This design was run with a modified .lib file in place of the original IHP SG13G2 PDK's. Gate delays, capacitances and power were changed (see the excerpt below), so these are not the results of the original IHP SG13G2. The PDK's .lef, .gds and wire RC files are unchanged.

File: src/rtl/shifter_3bit_right_pkg.sv
// Shared ALU constants: shift opcodes and default datapath widths.
// Pure declarations; no logic, no latency.
package shifter_3bit_right_pkg;

  localparam int WIDTH_DEF   = 6;
  localparam int SHAMT_W_DEF = 3;

  localparam logic [3:0] OP_SRL = 4'b0110;
  localparam logic [3:0] OP_SRA = 4'b0111;

  function automatic logic is_shift_op(input logic [3:0] op);
    return (op == OP_SRL) || (op == OP_SRA);
  endfunction

endpackage

File: src/rtl/shift_right_core.sv
// Combinational log2 right barrel shifter (stages 1,2,4,...), logical or arithmetic fill.
// Zero latency, no flow control; amounts >= WIDTH saturate to all-fill.
module shift_right_core #(
  parameter int WIDTH   = 6,
  parameter int SHAMT_W = 3
) (
  input  logic [WIDTH-1:0]   data,
  input  logic [SHAMT_W-1:0] amt,
  input  logic               arith,
  output logic [WIDTH-1:0]   result
);

  logic             w_fill;
  logic [WIDTH-1:0] w_stage [SHAMT_W+1];

  assign w_fill     = arith & data[WIDTH-1];
  assign w_stage[0] = data;

  for (genvar s = 0; s < SHAMT_W; s++) begin : g_stage
    localparam int SH = 1 << s;
    // A stage wider than the word flushes it entirely, which gives saturation for free.
    if (SH >= WIDTH) begin : g_sat
      assign w_stage[s+1] = amt[s] ? {WIDTH{w_fill}} : w_stage[s];
    end else begin : g_shift
      assign w_stage[s+1] = amt[s] ? {{SH{w_fill}}, w_stage[s][WIDTH-1:SH]} : w_stage[s];
    end
  end

  assign result = w_stage[SHAMT_W];

endmodule

File: src/rtl/shifter_3bit_right.sv
// SRL/SRA ALU slice: decodes the opcode, registers X and shift_op with 1-cycle latency.
// Updates every cycle, no handshake; non-shift opcodes and reset load zeros.
module shifter_3bit_right
  import shifter_3bit_right_pkg::*;
#(
  parameter int WIDTH   = WIDTH_DEF,
  parameter int SHAMT_W = SHAMT_W_DEF
) (
  input  logic             clk,
  input  logic             rst,
  input  logic [3:0]       instruction,
  input  logic [WIDTH-1:0] A,
  input  logic [WIDTH-1:0] B,
  output logic [WIDTH-1:0] X,
  output logic             shift_op
);

  logic             w_is_shift;
  logic             w_arith;
  logic [WIDTH-1:0] w_result;
  logic             w_unused_b;

  assign w_is_shift = is_shift_op(instruction);
  assign w_arith    = (instruction == OP_SRA);
  assign w_unused_b = ^B[WIDTH-1:SHAMT_W];

  shift_right_core #(
    .WIDTH   (WIDTH),
    .SHAMT_W (SHAMT_W)
  ) u_core (
    .data   (A),
    .amt    (B[SHAMT_W-1:0]),
    .arith  (w_arith),
    .result (w_result)
  );

  logic [WIDTH-1:0] r_x;
  logic             r_shift_op;

  always_ff @(posedge clk) begin
    if (rst) begin
      r_x        <= '0;
      r_shift_op <= 1'b0;
    end else begin
      r_x        <= w_is_shift ? w_result : '0;
      r_shift_op <= w_is_shift;
    end
  end

  assign X        = r_x;
  assign shift_op = r_shift_op;

endmodule

File: config.mk
export PLATFORM = ihp-sg13g2
export DESIGN_NAME = shifter_3bit_right
export DESIGN_NICKNAME = d
export VERILOG_FILES = /design/src/rtl/shifter_3bit_right_pkg.sv /design/src/rtl/shift_right_core.sv /design/src/rtl/shifter_3bit_right.sv
export SDC_FILE = /design/constraint.sdc
export NUM_CORES = 1
export LEC_CHECK = 0
export BUFFER_PORTS_ARGS = -buffer_cell sg13g2_buf_2
export CAP_MARGIN = 20
export CORE_AREA = 22 22 85 88
export CTS_CLUSTER_SIZE = 4
export DETAILED_ROUTE_END_ITERATION = 8
export DIE_AREA = 0 0 107 110
export LIB_FILES = /design/modified/sg13g2_stdcell_typ_1p20V_25C.lib
export SYNTH_ARGS = -nofsm -noshare
export SYNTH_HDL_FRONTEND = slang
export SYNTH_SLANG_ARGS = --single-unit
File: constraint.sdc
create_clock -name clk -period 0.9 [get_ports clk]
set_clock_uncertainty 0.2 [all_clocks]
set_input_delay 0.135 -clock clk [delete_from_list [all_inputs] [get_ports clk]]
set_output_delay 0.135 -clock clk [all_outputs]
set_load 0.05 [all_outputs]
File: ihp-sg13g2_excerpts/config.mk
# Some lines of ihp-sg13g2/config.mk
# A value set with ?= is a default, which the design's own settings replace.
export DONT_USE_CELLS += \
sg13g2_lgcp_1 \
sg13g2_sighold \
sg13g2_slgcp_1 \
sg13g2_dfrbp_2
export IO_PLACER_V ?= Metal2
export IO_PLACER_H ?= Metal3
export MIN_ROUTING_LAYER    ?= Metal2
export MAX_ROUTING_LAYER    ?= Metal5
File: ihp-sg13g2_excerpts/tech.lef
# Some lines of ihp-sg13g2/lef/sg13g2_tech.lef
LAYER Metal2
  TYPE ROUTING ;
  DIRECTION VERTICAL ;
  PITCH 0.48 ;
  WIDTH 0.20 ;
END Metal2
LAYER Metal3
  TYPE ROUTING ;
  DIRECTION HORIZONTAL ;
  PITCH 0.42 ;
  WIDTH 0.20 ;
END Metal3
LAYER Metal4
  TYPE ROUTING ;
  DIRECTION VERTICAL ;
  PITCH 0.48 ;
  WIDTH 0.20 ;
END Metal4
LAYER Metal5
  TYPE ROUTING ;
  DIRECTION HORIZONTAL ;
  PITCH 0.42 ;
  WIDTH 0.20 ;
END Metal5
# Some lines of ihp-sg13g2/lef/sg13g2_stdcell.lef
SITE CoreSite
  CLASS CORE ;
  SIZE 0.48 BY 3.78 ;
END CoreSite
File: ihp-sg13g2_excerpts/setRC.tcl
# Some lines of ihp-sg13g2/setRC.tcl
# Resistance in kohm and capacitance in pF, per um of wire. Final timing uses extracted values instead.
set_layer_rc -layer Metal2 -resistance 2.53519E-03 -capacitance 1.69121E-04
set_layer_rc -layer Metal3 -resistance 1.54329E-03 -capacitance 1.82832E-04
set_layer_rc -layer Metal4 -resistance 6.31424E-04 -capacitance 1.66454E-04
set_layer_rc -layer Metal5 -resistance 6.84051E-04 -capacitance 8.57431E-05
set_wire_rc -signal -resistance 2.07259E-03 -capacitance 1.73072E-04
set_wire_rc -clock -resistance 2.48603E-03 -capacitance 1.44812E-04
File: ihp-sg13g2_excerpts/modified/cells.lib
/* modified .lib (not the original values) */
/* Excerpt of the modified library that the flow read. It holds, for a selection of cell families,
   the type with the most instances after synthesis of run 1. Some cells of the worst setup path
   after synthesis of run 1 are included. Some of that path's arcs have their delay table, with only
   the index points near the path's slews and loads. Of an arc's conditions, only those that set its
   delay on the path are kept. Further tables are examples, with their first few index points only.
   Everything else is left out. */
/* /design/modified/sg13g2_stdcell_typ_1p20V_25C.lib (modified) */
library (sg13g2_stdcell_typ_1p20V_25C) {
  delay_model : table_lookup;
  capacitive_load_unit (1,pf);
  leakage_power_unit : "1pW";
  time_unit : "1ns";
  voltage_unit : "1V";
  nom_voltage : 1.2;
  power_lut_template (POWER_7x7ds1) {
    variable_1 : input_transition_time;
    variable_2 : total_output_net_capacitance;
  }
  lu_table_template (TIMING_DELAY_7x7ds1) {
    variable_1 : input_net_transition;
    variable_2 : total_output_net_capacitance;
  }
  power_lut_template (passive_POWER_7x1ds1) {
    variable_1 : input_transition_time;
  }
  cell (sg13g2_a221oi_1) {
    area : 14.5152;
    cell_leakage_power : 140.492;
    pin (Y) {
      direction : "output";
      function : "!((A1*A2)+(B1*B2)+C1)";
      timing () {
        related_pin : "A2";
        timing_sense : negative_unate;
        timing_type : combinational;
        when : "(A1 * B1 * !B2 * !C1)";
        cell_rise (TIMING_DELAY_7x7ds1) {
          index_1 ("0.0186, 0.0966");
          index_2 ("0.001, 0.0234");
          values ( \
            "0.0723588, 0.19415", \
            "0.0908217, 0.21338" \
          );
        }
      }
    }
    pin (A1) {
      direction : "input";
      capacitance : 0.00317421;
      rise_capacitance : 0.00314714;
      fall_capacitance : 0.00320128;
    }
    pin (A2) {
      direction : "input";
      capacitance : 0.00321264;
      rise_capacitance : 0.00326431;
      fall_capacitance : 0.00316098;
    }
    pin (B1) {
      direction : "input";
      capacitance : 0.00312925;
      rise_capacitance : 0.00312034;
      fall_capacitance : 0.00313815;
    }
    pin (B2) {
      direction : "input";
      capacitance : 0.00323203;
      rise_capacitance : 0.00330122;
      fall_capacitance : 0.00316286;
    }
    pin (C1) {
      direction : "input";
      capacitance : 0.00305581;
      rise_capacitance : 0.00313871;
      fall_capacitance : 0.00297292;
    }
  }
  cell (sg13g2_and2_1) {
    area : 9.072;
    cell_leakage_power : 108.712;
    pin (X) {
      direction : "output";
      function : "(A*B)";
      timing () {
        related_pin : "B";
        timing_sense : positive_unate;
        timing_type : combinational;
        cell_rise (TIMING_DELAY_7x7ds1) {
          index_1 ("0.0186, 0.0966");
          index_2 ("0.001, 0.0234");
          values ( \
            "0.0666125, 0.131325", \
            "0.0956751, 0.161129" \
          );
        }
      }
    }
    pin (A) {
      direction : "input";
      capacitance : 0.00233916;
      rise_capacitance : 0.00234082;
      fall_capacitance : 0.00233748;
    }
    pin (B) {
      direction : "input";
      capacitance : 0.00233323;
      rise_capacitance : 0.00238234;
      fall_capacitance : 0.00228412;
    }
  }
  cell (sg13g2_buf_4) {
    area : 14.5152;
    cell_leakage_power : 563.381;
    pin (X) {
      direction : "output";
      function : "A";
      timing () {
        related_pin : "A";
        timing_sense : positive_unate;
        timing_type : combinational;
        cell_rise (TIMING_DELAY_7x7ds1) {
          index_1 ("0.0186, 0.0966");
          index_2 ("0.001, 0.0936");
          values ( \
            "0.0453521, 0.0937421", \
            "0.0720397, 0.121187" \
          );
        }
      }
    }
    pin (A) {
      direction : "input";
      capacitance : 0.0039613;
      rise_capacitance : 0.00412934;
      fall_capacitance : 0.00379327;
    }
  }
  cell (sg13g2_dfrbpq_1) {
    area : 48.9888;
    cell_leakage_power : 500.306;
    pin (Q) {
      direction : "output";
      function : "IQ";
      timing () {
        related_pin : "CLK";
        timing_sense : non_unate;
        timing_type : rising_edge;
        cell_rise (TIMING_DELAY_7x7ds1) {
          index_1 ("0.0186, 0.0966");
          index_2 ("0.001, 0.0234, 0.039");
          values ( \
            "0.118797, 0.168383, 0.201303", \
            "0.147351, 0.197374, 0.230382" \
          );
        }
      }
    }
    pin (CLK) {
      direction : "input";
      capacitance : 0.00290816;
      rise_capacitance : 0.00311782;
      fall_capacitance : 0.00266357;
      internal_power () {
        rise_power (passive_POWER_7x1ds1) {
          index_1 ("0.0186, 0.0966");
          values ( \
            "0.0101631, 0.00980766" \
          );
        }
      }
    }
    pin (D) {
      direction : "input";
      capacitance : 0.0014906;
      rise_capacitance : 0.00148001;
      fall_capacitance : 0.00150121;
    }
    pin (RESET_B) {
      direction : "input";
      capacitance : 0.00534099;
      rise_capacitance : 0.00535142;
      fall_capacitance : 0.0053323;
    }
    ff (IQ,IQN) {
      clear : "RESET_B'";
      clocked_on : "CLK";
      next_state : "D";
    }
  }
  cell (sg13g2_inv_1) {
    area : 5.4432;
    cell_leakage_power : 95.1348;
    pin (Y) {
      direction : "output";
      function : "!(A)";
      timing () {
        related_pin : "A";
        timing_sense : negative_unate;
        timing_type : combinational;
        cell_rise (TIMING_DELAY_7x7ds1) {
          index_1 ("0.0186, 0.0966, 0.174");
          index_2 ("0.001, 0.0234");
          values ( \
            "0.0170687, 0.0704644", \
            "0.0330617, 0.105725", \
            "0.0410512, 0.133655" \
          );
        }
      }
    }
    pin (A) {
      direction : "input";
      capacitance : 0.00266673;
      rise_capacitance : 0.00271486;
      fall_capacitance : 0.00261861;
    }
  }
  cell (sg13g2_mux4_1) {
    area : 38.1024;
    cell_leakage_power : 590.518;
    pin (X) {
      direction : "output";
      function : "(A0*(!S0*!S1))+(A1*(S0*!S1))+(A2*(!S0*S1))+(A3*(S0*S1))";
      timing () {
        related_pin : "A0";
        timing_sense : positive_unate;
        timing_type : combinational;
        cell_rise (TIMING_DELAY_7x7ds1) {
          index_1 ("0.0186, 0.0966");
          index_2 ("0.001, 0.0234");
          values ( \
            "0.0838707, 0.132477", \
            "0.103972, 0.15266" \
          );
        }
      }
      internal_power () {
        related_pin : "S1";
        rise_power (POWER_7x7ds1) {
          index_1 ("0.0186, 0.0966");
          index_2 ("0.001, 0.0234");
          values ( \
            "0.011824, 0.0122997", \
            "0.0122905, 0.0128667" \
          );
        }
      }
    }
    pin (A0) {
      direction : "input";
      capacitance : 0.00281022;
      rise_capacitance : 0.00285414;
      fall_capacitance : 0.00276631;
    }
    pin (A1) {
      direction : "input";
      capacitance : 0.00278734;
      rise_capacitance : 0.00282856;
      fall_capacitance : 0.00274613;
    }
    pin (A2) {
      direction : "input";
      capacitance : 0.00280886;
      rise_capacitance : 0.00285103;
      fall_capacitance : 0.00276669;
    }
    pin (A3) {
      direction : "input";
      capacitance : 0.00287124;
      rise_capacitance : 0.00291222;
      fall_capacitance : 0.00283024;
    }
    pin (S0) {
      direction : "input";
      capacitance : 0.00833127;
      rise_capacitance : 0.00992897;
      fall_capacitance : 0.00673357;
    }
    pin (S1) {
      direction : "input";
      capacitance : 0.00506823;
      rise_capacitance : 0.00512403;
      fall_capacitance : 0.00501243;
    }
  }
  cell (sg13g2_nand2b_1) {
    area : 9.072;
    cell_leakage_power : 123.473;
    pin (Y) {
      direction : "output";
      function : "!(!A_N*B)";
    }
    pin (A_N) {
      direction : "input";
      capacitance : 0.00233187;
      rise_capacitance : 0.00236298;
      fall_capacitance : 0.00230075;
    }
    pin (B) {
      direction : "input";
      capacitance : 0.00314638;
      rise_capacitance : 0.00326946;
      fall_capacitance : 0.00302332;
    }
  }
  cell (sg13g2_nand3b_1) {
    area : 12.7008;
    pin (Y) {
      direction : "output";
      function : "!(!A_N*B*C)";
      timing () {
        related_pin : "A_N";
        timing_sense : positive_unate;
        timing_type : combinational;
        cell_fall (TIMING_DELAY_7x7ds1) {
          index_1 ("0.0186, 0.0966");
          index_2 ("0.001, 0.0234");
          values ( \
            "0.0540652, 0.15198", \
            "0.0764734, 0.174402" \
          );
        }
      }
    }
    pin (A_N) {
      direction : "input";
      capacitance : 0.00231146;
      rise_capacitance : 0.00234262;
      fall_capacitance : 0.00228029;
    }
    pin (B) {
      direction : "input";
      capacitance : 0.00309201;
      rise_capacitance : 0.00320194;
      fall_capacitance : 0.00298208;
    }
    pin (C) {
      direction : "input";
      capacitance : 0.00310943;
      rise_capacitance : 0.0032356;
      fall_capacitance : 0.00298327;
    }
  }
  cell (sg13g2_nor3_1) {
    area : 9.072;
    cell_leakage_power : 114.101;
    pin (Y) {
      direction : "output";
      function : "!(A+B+C)";
      timing () {
        related_pin : "A";
        timing_sense : negative_unate;
        timing_type : combinational;
        cell_rise (TIMING_DELAY_7x7ds1) {
          index_1 ("0.0186, 0.0966, 0.174");
          index_2 ("0.001, 0.0234");
          values ( \
            "0.0475953, 0.170873", \
            "0.0634508, 0.18785", \
            "0.07308, 0.201303" \
          );
        }
      }
    }
    pin (A) {
      direction : "input";
      capacitance : 0.00310131;
      rise_capacitance : 0.00305923;
      fall_capacitance : 0.00314337;
    }
    pin (B) {
      direction : "input";
      capacitance : 0.00311293;
      rise_capacitance : 0.00310303;
      fall_capacitance : 0.00312284;
    }
    pin (C) {
      direction : "input";
      capacitance : 0.00298572;
      rise_capacitance : 0.00306547;
      fall_capacitance : 0.00290598;
    }
  }
  cell (sg13g2_o21ai_1) {
    area : 9.072;
    cell_leakage_power : 173.497;
    pin (Y) {
      direction : "output";
      function : "!((A1+A2)*B1)";
      timing () {
        related_pin : "A1";
        timing_sense : negative_unate;
        timing_type : combinational;
        cell_rise (TIMING_DELAY_7x7ds1) {
          index_1 ("0.0186, 0.0966, 0.174");
          index_2 ("0.001, 0.0234, 0.039");
          values ( \
            "0.0447838, 0.14983, 0.221759", \
            "0.0638834, 0.171541, 0.24366", \
            "0.0763023, 0.190123, 0.262505" \
          );
        }
      }
      internal_power () {
        related_pin : "B1";
        rise_power (POWER_7x7ds1) {
          index_1 ("0.0186, 0.0966, 0.174");
          index_2 ("0.001, 0.0234");
          values ( \
            "0.0025029, 0.00326191", \
            "0.00227624, 0.00291308", \
            "0.00249538, 0.00269929" \
          );
        }
      }
    }
    pin (A1) {
      direction : "input";
      capacitance : 0.00367499;
      rise_capacitance : 0.00377596;
      fall_capacitance : 0.00357402;
    }
    pin (A2) {
      direction : "input";
      capacitance : 0.00364125;
      rise_capacitance : 0.00384502;
      fall_capacitance : 0.00343749;
    }
    pin (B1) {
      direction : "input";
      capacitance : 0.0034985;
      rise_capacitance : 0.00359659;
      fall_capacitance : 0.00340041;
    }
  }
  cell (sg13g2_or2_1) {
    area : 9.072;
    cell_leakage_power : 130.98;
    pin (X) {
      direction : "output";
      function : "(A+B)";
      timing () {
        related_pin : "A";
        timing_sense : positive_unate;
        timing_type : combinational;
        cell_fall (TIMING_DELAY_7x7ds1) {
          index_1 ("0.0186, 0.0966, 0.174");
          index_2 ("0.001, 0.0234, 0.039");
          values ( \
            "0.0806736, 0.136917, 0.168261", \
            "0.106217, 0.163175, 0.194548", \
            "0.124058, 0.182481, 0.214094" \
          );
        }
      }
    }
    pin (A) {
      direction : "input";
      capacitance : 0.00237;
      rise_capacitance : 0.00236093;
      fall_capacitance : 0.00237906;
    }
    pin (B) {
      direction : "input";
      capacitance : 0.00220524;
      rise_capacitance : 0.002255;
      fall_capacitance : 0.00215546;
    }
  }
  cell (sg13g2_tiehi) {
    area : 7.2576;
    cell_leakage_power : 61.5501;
    pin (L_HI) {
      direction : "output";
      function : "1";
    }
  }
}
# results with the modified .lib
* The excerpt's cells in the synthesized netlist of run 1
** Instances and area
- dfrbpq_1 :: count 7, area of all instances 342.9 sq um
- o21ai_1 :: count 5, area of all instances 45.4 sq um
- nand2b_1 :: count 4, area of all instances 36.3 sq um
- mux4_1 :: count 2, area of all instances 76.2 sq um
- a221oi_1 :: count 2, area of all instances 29.0 sq um
- buf_4 :: count 2, area of all instances 29.0 sq um
- and2_1 :: count 2, area of all instances 18.1 sq um
- nor3_1 :: count 2, area of all instances 18.1 sq um
- or2_1 :: count 2, area of all instances 18.1 sq um
- inv_1 :: count 2, area of all instances 10.9 sq um
- nand3b_1 :: count 1, area of all instances 12.7 sq um
- tiehi :: count 1, area of all instances 7.3 sq um
- types not in the excerpt (8) :: count 12, area of all instances 125.2 sq um
- total :: count 44, area of all instances 769.3 sq um

* Worst setup path after synthesis of run 1, arc by arc
OpenSTA, ideal clock, no wires.
** Launch
- Kind :: input -> register
- Input arrival :: 0.1350 ns
** Arcs
- nand3b_1 :: timing arc A_N->Y, transitions fall->fall, slew at the input 0.0000 ns, fanout 2, load capacitance 0.0045 pF, arc delay 0.0641 ns
- or2_1 :: timing arc A->X, transitions fall->fall, slew at the input 0.0459 ns, fanout 5, load capacitance 0.0157 pF, arc delay 0.1268 ns
- a221oi_1 :: timing arc A2->Y, transitions fall->rise, slew at the input 0.0563 ns, fanout 1, load capacitance 0.0024 pF, arc delay 0.0888 ns
- and2_1 :: timing arc B->X, transitions rise->rise, slew at the input 0.0612 ns, fanout 1, load capacitance 0.0015 pF, arc delay 0.0839 ns
** At the end point
- Arrival time :: 0.4986 ns
- Required time :: 0.6120 ns
- Setup slack :: 0.1134 ns

# results with the modified .lib
==> impl_metrics.ini, run 1 <==
[logic_synthesis]
synth-xor-area-share = 0
synth-compound-area-share = 0.153
synthMuxAreaShare = 0.125
synth_comb_area_leader = simple AND/OR/NAND/NOR gates
ys_ff_latch = 7
avgSynthCellArea_um2 = 17.5
yosys_warnings = 1
synth_cells = 44
mappedNetlistArea_um2 = 769
synth_cell_types = 20
seq_area_frac_synth = 0.446
yosys.area_share.simple = 0.215

[timing]
setup_tns_ps = 0
max_clock_freq_mhz = 1160
postLayoutSetupSlackWorst_ps = 36.2
tightest_slew_ps = 101
hold_viol = 0
finalSetupViolCount = 0
finalCriticalPeriod_ps = 864
grt_setup_unrepaired = false
maxSlewViolCount = 0
slew_headroom = 0.960
layout_worst_path_cycle_share = 0.960
drv_fanout = 0

[grt]
top_usage_layer = Metal2
grt-ovfl-total = 0
antenna_found_initial = 0
grt_pass1_vias = 441
grt_pass1_wl_um = 2750
grt_use_metal2 = 0.0580
grt_util_metal4 = 0
grt_use_metal3 = 0.0360
grt_usage = 0.0229
grt_max_degree = 8

[placed_design]
place_congestion = 0.523
placed_area_um2 = 1000
place_ws_ps = 42.8
place_hpwl_um = 1470
io_buffer_count = 21

[critical_path]
cpLargestDelayFamily = buffers and inverters
cp_max_fo = 2
crit_buf_inv = 3
crit_slowest_cell = dlygate4sd3_1
max_stage_delay_ps = 220
worstPathCellList = buf_2, nand3b_1, or2_2, buf_1, nor2_1, dlygate4sd3_1
arrival_ps = 670
start_kind = input pin
required_ps = 710
crit_path_end_kind = flip-flop
path_class = in -> reg

[floorplan]
row_count = 17
start_util = 0.190
tap_cells = 0
core-area_um2 = 4040
die-area_um2 = 11800
die_x_um = 107
io_pins = 25
die_h_um = 110

[final_layout]
antennaDiodeCount = 0
final_cell_mix = 25 x buf_2, 7 x dfrbpq_1, 7 x tiehi
drive_above_1_share = 0.338
layout_commonest_cell = buf_2
fin_util = 0.267
final_area_um2 = 1080
nNetsFinal = 99
syn_to_final_growth_pct = 40.1

[detailed_routing]
drc_errors = 0
viasPerCell = 4.84
drt_pass1_iterations = 4
wl_metal4_um = 0
final_antenna_net_count = 0
wl_metal3_um = 754
dr.first_iter.drc_count = 24
vias = 387
routed_wirelength_um = 1700
metal2_length_um = 942
wl_per_cell_um = 21.2

[cts]
path_clk_slew_ps = 30
cts_sinks = 7
cts_tree = built
cts_buffer_depth = 2
htreeDepth = 1
root_buffer = buf_2
cts_buffers = 3

[worst_hold_path]
min_path_type = in -> reg

[power]
power_density_nw_per_um2 = 655
power_uw = 706
total_leakage_power_nw = 201
ir_worst_vdd_mv = 2.87

[outcome]
status = complete, no violations

[job]
cap_violations = 0
## worst paths after layout
path,startpoint,endpoint,depth (start not counted)
max,instruction[3],X[5],6
min,A[3],X[3],3
## layout make-up
cell class,instances,area (um2)
clock buffers,4,36.3
fillers,297,2960
inverters,2,10.9
multi-input cells,32,379
flip-flops and latches,7,343
tie cells,7,50.8
repair buffers,28,258
## logic make-up after synthesis
logic type,count (synthesis)
AOI/OAI and AO/OA,11
buffers and inverters,4
DFF,7
muxes,3
other,1
and+or+nand+nor,18
## per-layer routing
metal	share of wire	up-vias
Metal1	-	227
Metal2	0.56	160
Metal3	0.44	0
Metal4	0	0
Metal5	0	-
## power by group
| group | switching, mW | internal [mW] |
|---|---|---|
| clock network | 0.0692 | 0.126 |
| logic | 0.0473 | 0.0699 |
| registers | 0.000618 | 0.393 |
| total | 0.117 | 0.589 |
## repair_timing
action	CTS	global route
resized for setup	0	1
hold endpoints to repair	3	0
endpoints found under the setup margin	0	2
hold buffers	3	0
setup buffers	0	1
## synth_stat cells
master    number  share of area
inv_1          2          0.014
mux4_1         2          0.099
tiehi          1         0.0094
and2_1         2          0.024
a21oi_1        2          0.024
nand2_1        2          0.019
nor2b_1        1          0.012
a21o_1         2          0.033
or2_1          2          0.024
dfrbpq_1       7           0.45
nand3b_1       1          0.017
mux2_2         1          0.026
and3_1         1          0.017
o21ai_1        5          0.059
or2_2          1          0.014
buf_4          2          0.038
nand2b_1       4          0.047
nor2_1         2          0.019
nor3_1         2          0.024
a221oi_1       2          0.038
## metrics by stage
step / std cells / hold slack, ps
after floorplan: 50 / -6.65
after global routing: 80 / 18.5
final: 80 / 21.6
after detailed placement: 73 / 52.1
after global placement: 73 / 51.7
after CTS: 80 / 12.7
## state kept, by name, indices dropped and copies added (netlist names)
| register | cells |
|---|---|
| X | 6 |
| shift_op | 1 |
Power figures use the tool's default switching activity.
==> run 2: changes to the inputs <==
MAX_ROUTING_LAYER = Metal4   (was unset)
SYNTH_HIERARCHICAL = 1   (was unset)
# results with the modified .lib
==> impl_metrics.ini, run 2 <==
[logic_synthesis]
synth_top_area_cell = dfrbpq_1
synth_flop_cell = dfrbpq_1
yosys_warnings = 4
seq_area_frac_synth = 0.371
avgSynthCellArea_um2 = 17.5
synth.top_cell.area_share = 0.371
synth_cell_types = 19
ys_ff_latch = 7
synth_cells = 53
mappedNetlistArea_um2 = 925
synthTopCellsByCount = 10 x inv_1, 8 x o21ai_1, 7 x dfrbpq_1
synth.area.top_cells = dfrbpq_1 37%, mux4_1 12%, nor3_2 11%
synthMostInstantiatedCell = inv_1

[timing]
grt_setup_unrepaired = false
fin_hold_ws_ps = 11.8
maxSlewViolCount = 0
layout_worst_path_cycle_share = 0.867
setup_tns_ps = 0
drv_fanout = 0
finalCriticalPeriod_ps = 780
slew_headroom = 0.952
max_clock_freq_mhz = 1280
tightest_slew_ps = 120
hold_viol = 0
postLayoutSetupSlackWorst_ps = 120
finalSetupViolCount = 0

[grt]
grt_max_degree = 9
grt_usage = 0.0312
antenna_found_initial = 0
grt_pass1_wl_um = 2790
grt_pass1_vias = 474
grt-ovfl-total = 0

[critical_path]
crit_start = instruction[3]
cp_max_fo = 3
critPathCapture = X[0]
start_kind = input pin
arrival_ps = 580
crit_path_end_kind = flip-flop
path_class = in -> reg
required_ps = 700

[final_layout]
instances_no_fill = 86
fillCellCount = 301
nNetsFinal = 105
final_area_um2 = 1160
multi_input_area_um2 = 437
antennaDiodeCount = 0
syn_to_final_growth_pct = 25.1
final_cell_mix = 25 x buf_2, 10 x inv_1, 8 x o21ai_1
layout_commonest_cell = buf_2
regArea_um2 = 343
largest_reg_flops = 6
drive_above_1_share = 0.360
fin_util = 0.286

[job]
cap_violations = 0

[placed_design]
placed_area_um2 = 1100
io_buffer_count = 21
place_hpwl_um = 1510
place_ws_ps = 16.5
dp.cells = 81
place_congestion = 0.620

[detailed_routing]
drc_errors = 0
final_antenna_net_count = 0
dr.first_iter.drc_count = 35
viasPerCell = 4.80
vias = 413
drt_pass1_iterations = 3
wl_per_cell_um = 20.1
routed_wirelength_um = 1730

[floorplan]
die_x_um = 107
start_util = 0.229
io_pins = 25
core-area_um2 = 4040
die-area_um2 = 11800
tap_cells = 0
die_h_um = 110
row_count = 17

[cts]
root_buffer = buf_2
path_clk_slew_ps = 30
cts_sinks = 7
cts_buffers = 3
cts_tree = built
cts_buffer_depth = 2
cts_resized = 0
htreeDepth = 1

[outcome]
status = complete, no violations

[power]
total_leakage_power_nw = 195
power_uw = 728
power_density_nw_per_um2 = 629
ir_worst_vdd_mv = 0.762

[worst_hold_path]
min_path_type = in -> reg
## run 2: what timing repair did
| action | CTS | global route |
|---|---|---|
| hold endpoints to repair | 7 | 0 |
| hold buffers | 1 | 0 |
| setup buffers | 0 | 0 |
## run 2: cells by family after synthesis
family                 after synthesis  synth area share
AOI/OAI and AO/OA                   10             0.104
muxes                                5             0.163
other                                1           0.00784
buffers and inverters               13             0.149
DFF                                  7             0.371
and+or+nand+nor                     17             0.206
## run 2: critical path: stages
cell and delay (ps):
buf_2 40, nand3b_1 80, nor2_1 70, mux2_1 70, a22oi_1 50, o21ai_1 60, inv_1 40, nor3_2 50
## run 2: worst min-delay path by stage
stage          start  endpoint  slack (ps)  depth (start not counted)
2_1_floorplan    rst  shift_op         -30                          1
3_3_place_gp     rst      X[5]          70                          2
3_5_place_dp     rst      X[5]          70                          2
4_1_cts         A[5]      X[5]          10                          5
5_1_grt         A[5]      X[5]          30                          5
6_report        A[5]      X[5]          10                          5
## run 2: layout make-up
cell class,count,share of cell area
clock buffer,4,0.0313
inverter,10,0.0470
multi-input combinational,32,0.378
sequential,7,0.296
tie,7,0.0439
timing repair buffer,26,0.204
## run 2: routing by layer
metal | routed length (um) | global-route usage | vias up
Metal2 | 903 | 0.0572 | 167
Metal3 | 820 | 0.0354 | 2
Metal4 | 5 | 0 | 0
Metal5 | 0 | - | -
Metal1 | - | - | 244
## run 2: where the power goes
part           switching (mW)  internal, mW
clock network          0.0729         0.126
logic                  0.0573        0.0782
registers            0.000541         0.392
total                   0.131         0.597
==> run 3: changes to the inputs <==
GPL_ROUTABILITY_DRIVEN = 0   (was unset)
clock period = 0.95 ns   (was 0.9 ns; I/O delays follow)
# results with the modified .lib
==> impl_metrics.ini, run 3 (synthesized netlist as in run 2, its figures left out) <==
[floorplan]
row_count = 17
start_util = 0.229
tap_cells = 0
die-area_um2 = 11800
die_h_um = 110
io_pins = 25
core-area_um2 = 4040
die_x_um = 107

[final_layout]
fin_util = 0.285
layout_commonest_cell = buf_2
largest_reg_flops = 6
regArea_um2 = 343
drive_above_1_share = 0.365
instances_no_fill = 85
antennaDiodeCount = 0
nNetsFinal = 104
syn_to_final_growth_pct = 24.3
fillCellCount = 284
final_cell_mix = 25 x buf_2, 10 x inv_1, 8 x o21ai_1
multi_input_area_um2 = 437

[power]
ir_worst_vdd_mv = 1.02
power_density_nw_per_um2 = 594
total_leakage_power_nw = 199

[outcome]
status = complete, no violations

[cts]
htreeDepth = 1
cts_buffers = 3
cts_tree = built
cts_sinks = 7
path_clk_slew_ps = 30
cts_buffer_depth = 2
root_buffer = buf_2

[worst_hold_path]
hp-start = A[5]
min_path_type = in -> reg

[critical_path]
crit_start = instruction[3]
cpLargestDelayFamily = simple AND/OR/NAND/NOR gates
path_class = in -> reg
max_stage_delay_ps = 80
arrival_ps = 590
critPathMostFrequentCell = o21ai_1
start_kind = input pin
crit_path_end_kind = flip-flop
cp_max_fo = 4
crit_slowest_cell = nand3b_1
required_ps = 750
crit_buf_inv = 3
worstPathCellList = buf_2, nand3b_1, nor2_1, buf_1, o21ai_1, o21ai_1, a21o_1, inv_1, nor3_2

[grt]
grt_util_metal4 = 0
grt_usage = 0.0275
grt_pass1_vias = 454
grt_max_degree = 9
top_usage_layer = Metal2
grt-ovfl-total = 0
antenna_found_initial = 0
grt_pass1_wl_um = 2530
grt_use_metal3 = 0.0338
grt_use_metal2 = 0.0470

[timing]
finalSetupViolCount = 0
fin_hold_ws_ps = 26.6
max_clock_freq_mhz = 1270
grt_setup_unrepaired = false
setup_tns_ps = 0
postLayoutSetupSlackWorst_ps = 160
finalCriticalPeriod_ps = 790
slew_headroom = 0.954
drv_fanout = 0
layout_worst_path_cycle_share = 0.832
hold_viol = 0
tightest_slew_ps = 116
maxSlewViolCount = 0

[detailed_routing]
metal2_length_um = 826
final_antenna_net_count = 0
drt_pass1_iterations = 4
dr.first_iter.drc_count = 16
wl_metal3_um = 786
wl_per_cell_um = 19.1
viasPerCell = 4.81
drc_errors = 0
vias = 409
routed_wirelength_um = 1620
wl_metal4_um = 9

[placed_design]
place_hpwl_um = 1420
place_ws_ps = 63.6
io_buffer_count = 21
dp.cells = 80

[job]
cap_violations = 0
-- run 3: cell types whose count changed in the layout (fill, tap and decap cells not counted) --
cell   previous run  this run
buf_1             4         3
-- run 3: routing by layer --
metal,vias to the layer above,share of wire
Metal1,242,-
Metal5,-,0
Metal4,0,0.0055
Metal3,2,0.48
Metal2,165,0.51
-- run 3: tightest hold or removal path, cell delays in order --
cell and delay (ps):
buf_2 60, o21ai_1 30, inv_1 20, inv_1 30, nor3_2 20
-- run 3: through the flow --
step,instance area [um2],power (mW)
after floorplan,969,0.471
after global placement,1100,0.498
after detailed placement,1100,0.499
after CTS,1150,0.688
after global routing,1150,0.711
final,1150,0.683
-- run 3: where the power goes --
group          total (mW)  internal [mW]  switching [mW]
sequential          0.372          0.372        0.000508
clock               0.184          0.119          0.0639
combinational       0.127         0.0736          0.0536
-- run 3: area by class of cell --
class | count | area share
tie cells | 7 | 0.0442
clock buffers | 4 | 0.0315
repair buffers | 25 | 0.199
flip-flops and latches | 7 | 0.298
inverters | 10 | 0.0473
multi-input cells | 32 | 0.380
-- run 3: final timing paths --
path	cells after the start	slack, ps	end
worst max-delay path	9	160	X[3]
worst min-delay path	5	30	X[5]
-- run 3: repair_timing --
item,in CTS,in global routing
setup buffers,0,0
hold buffers,1,0
hold endpoints to repair,7,0
gates resized for setup,0,0
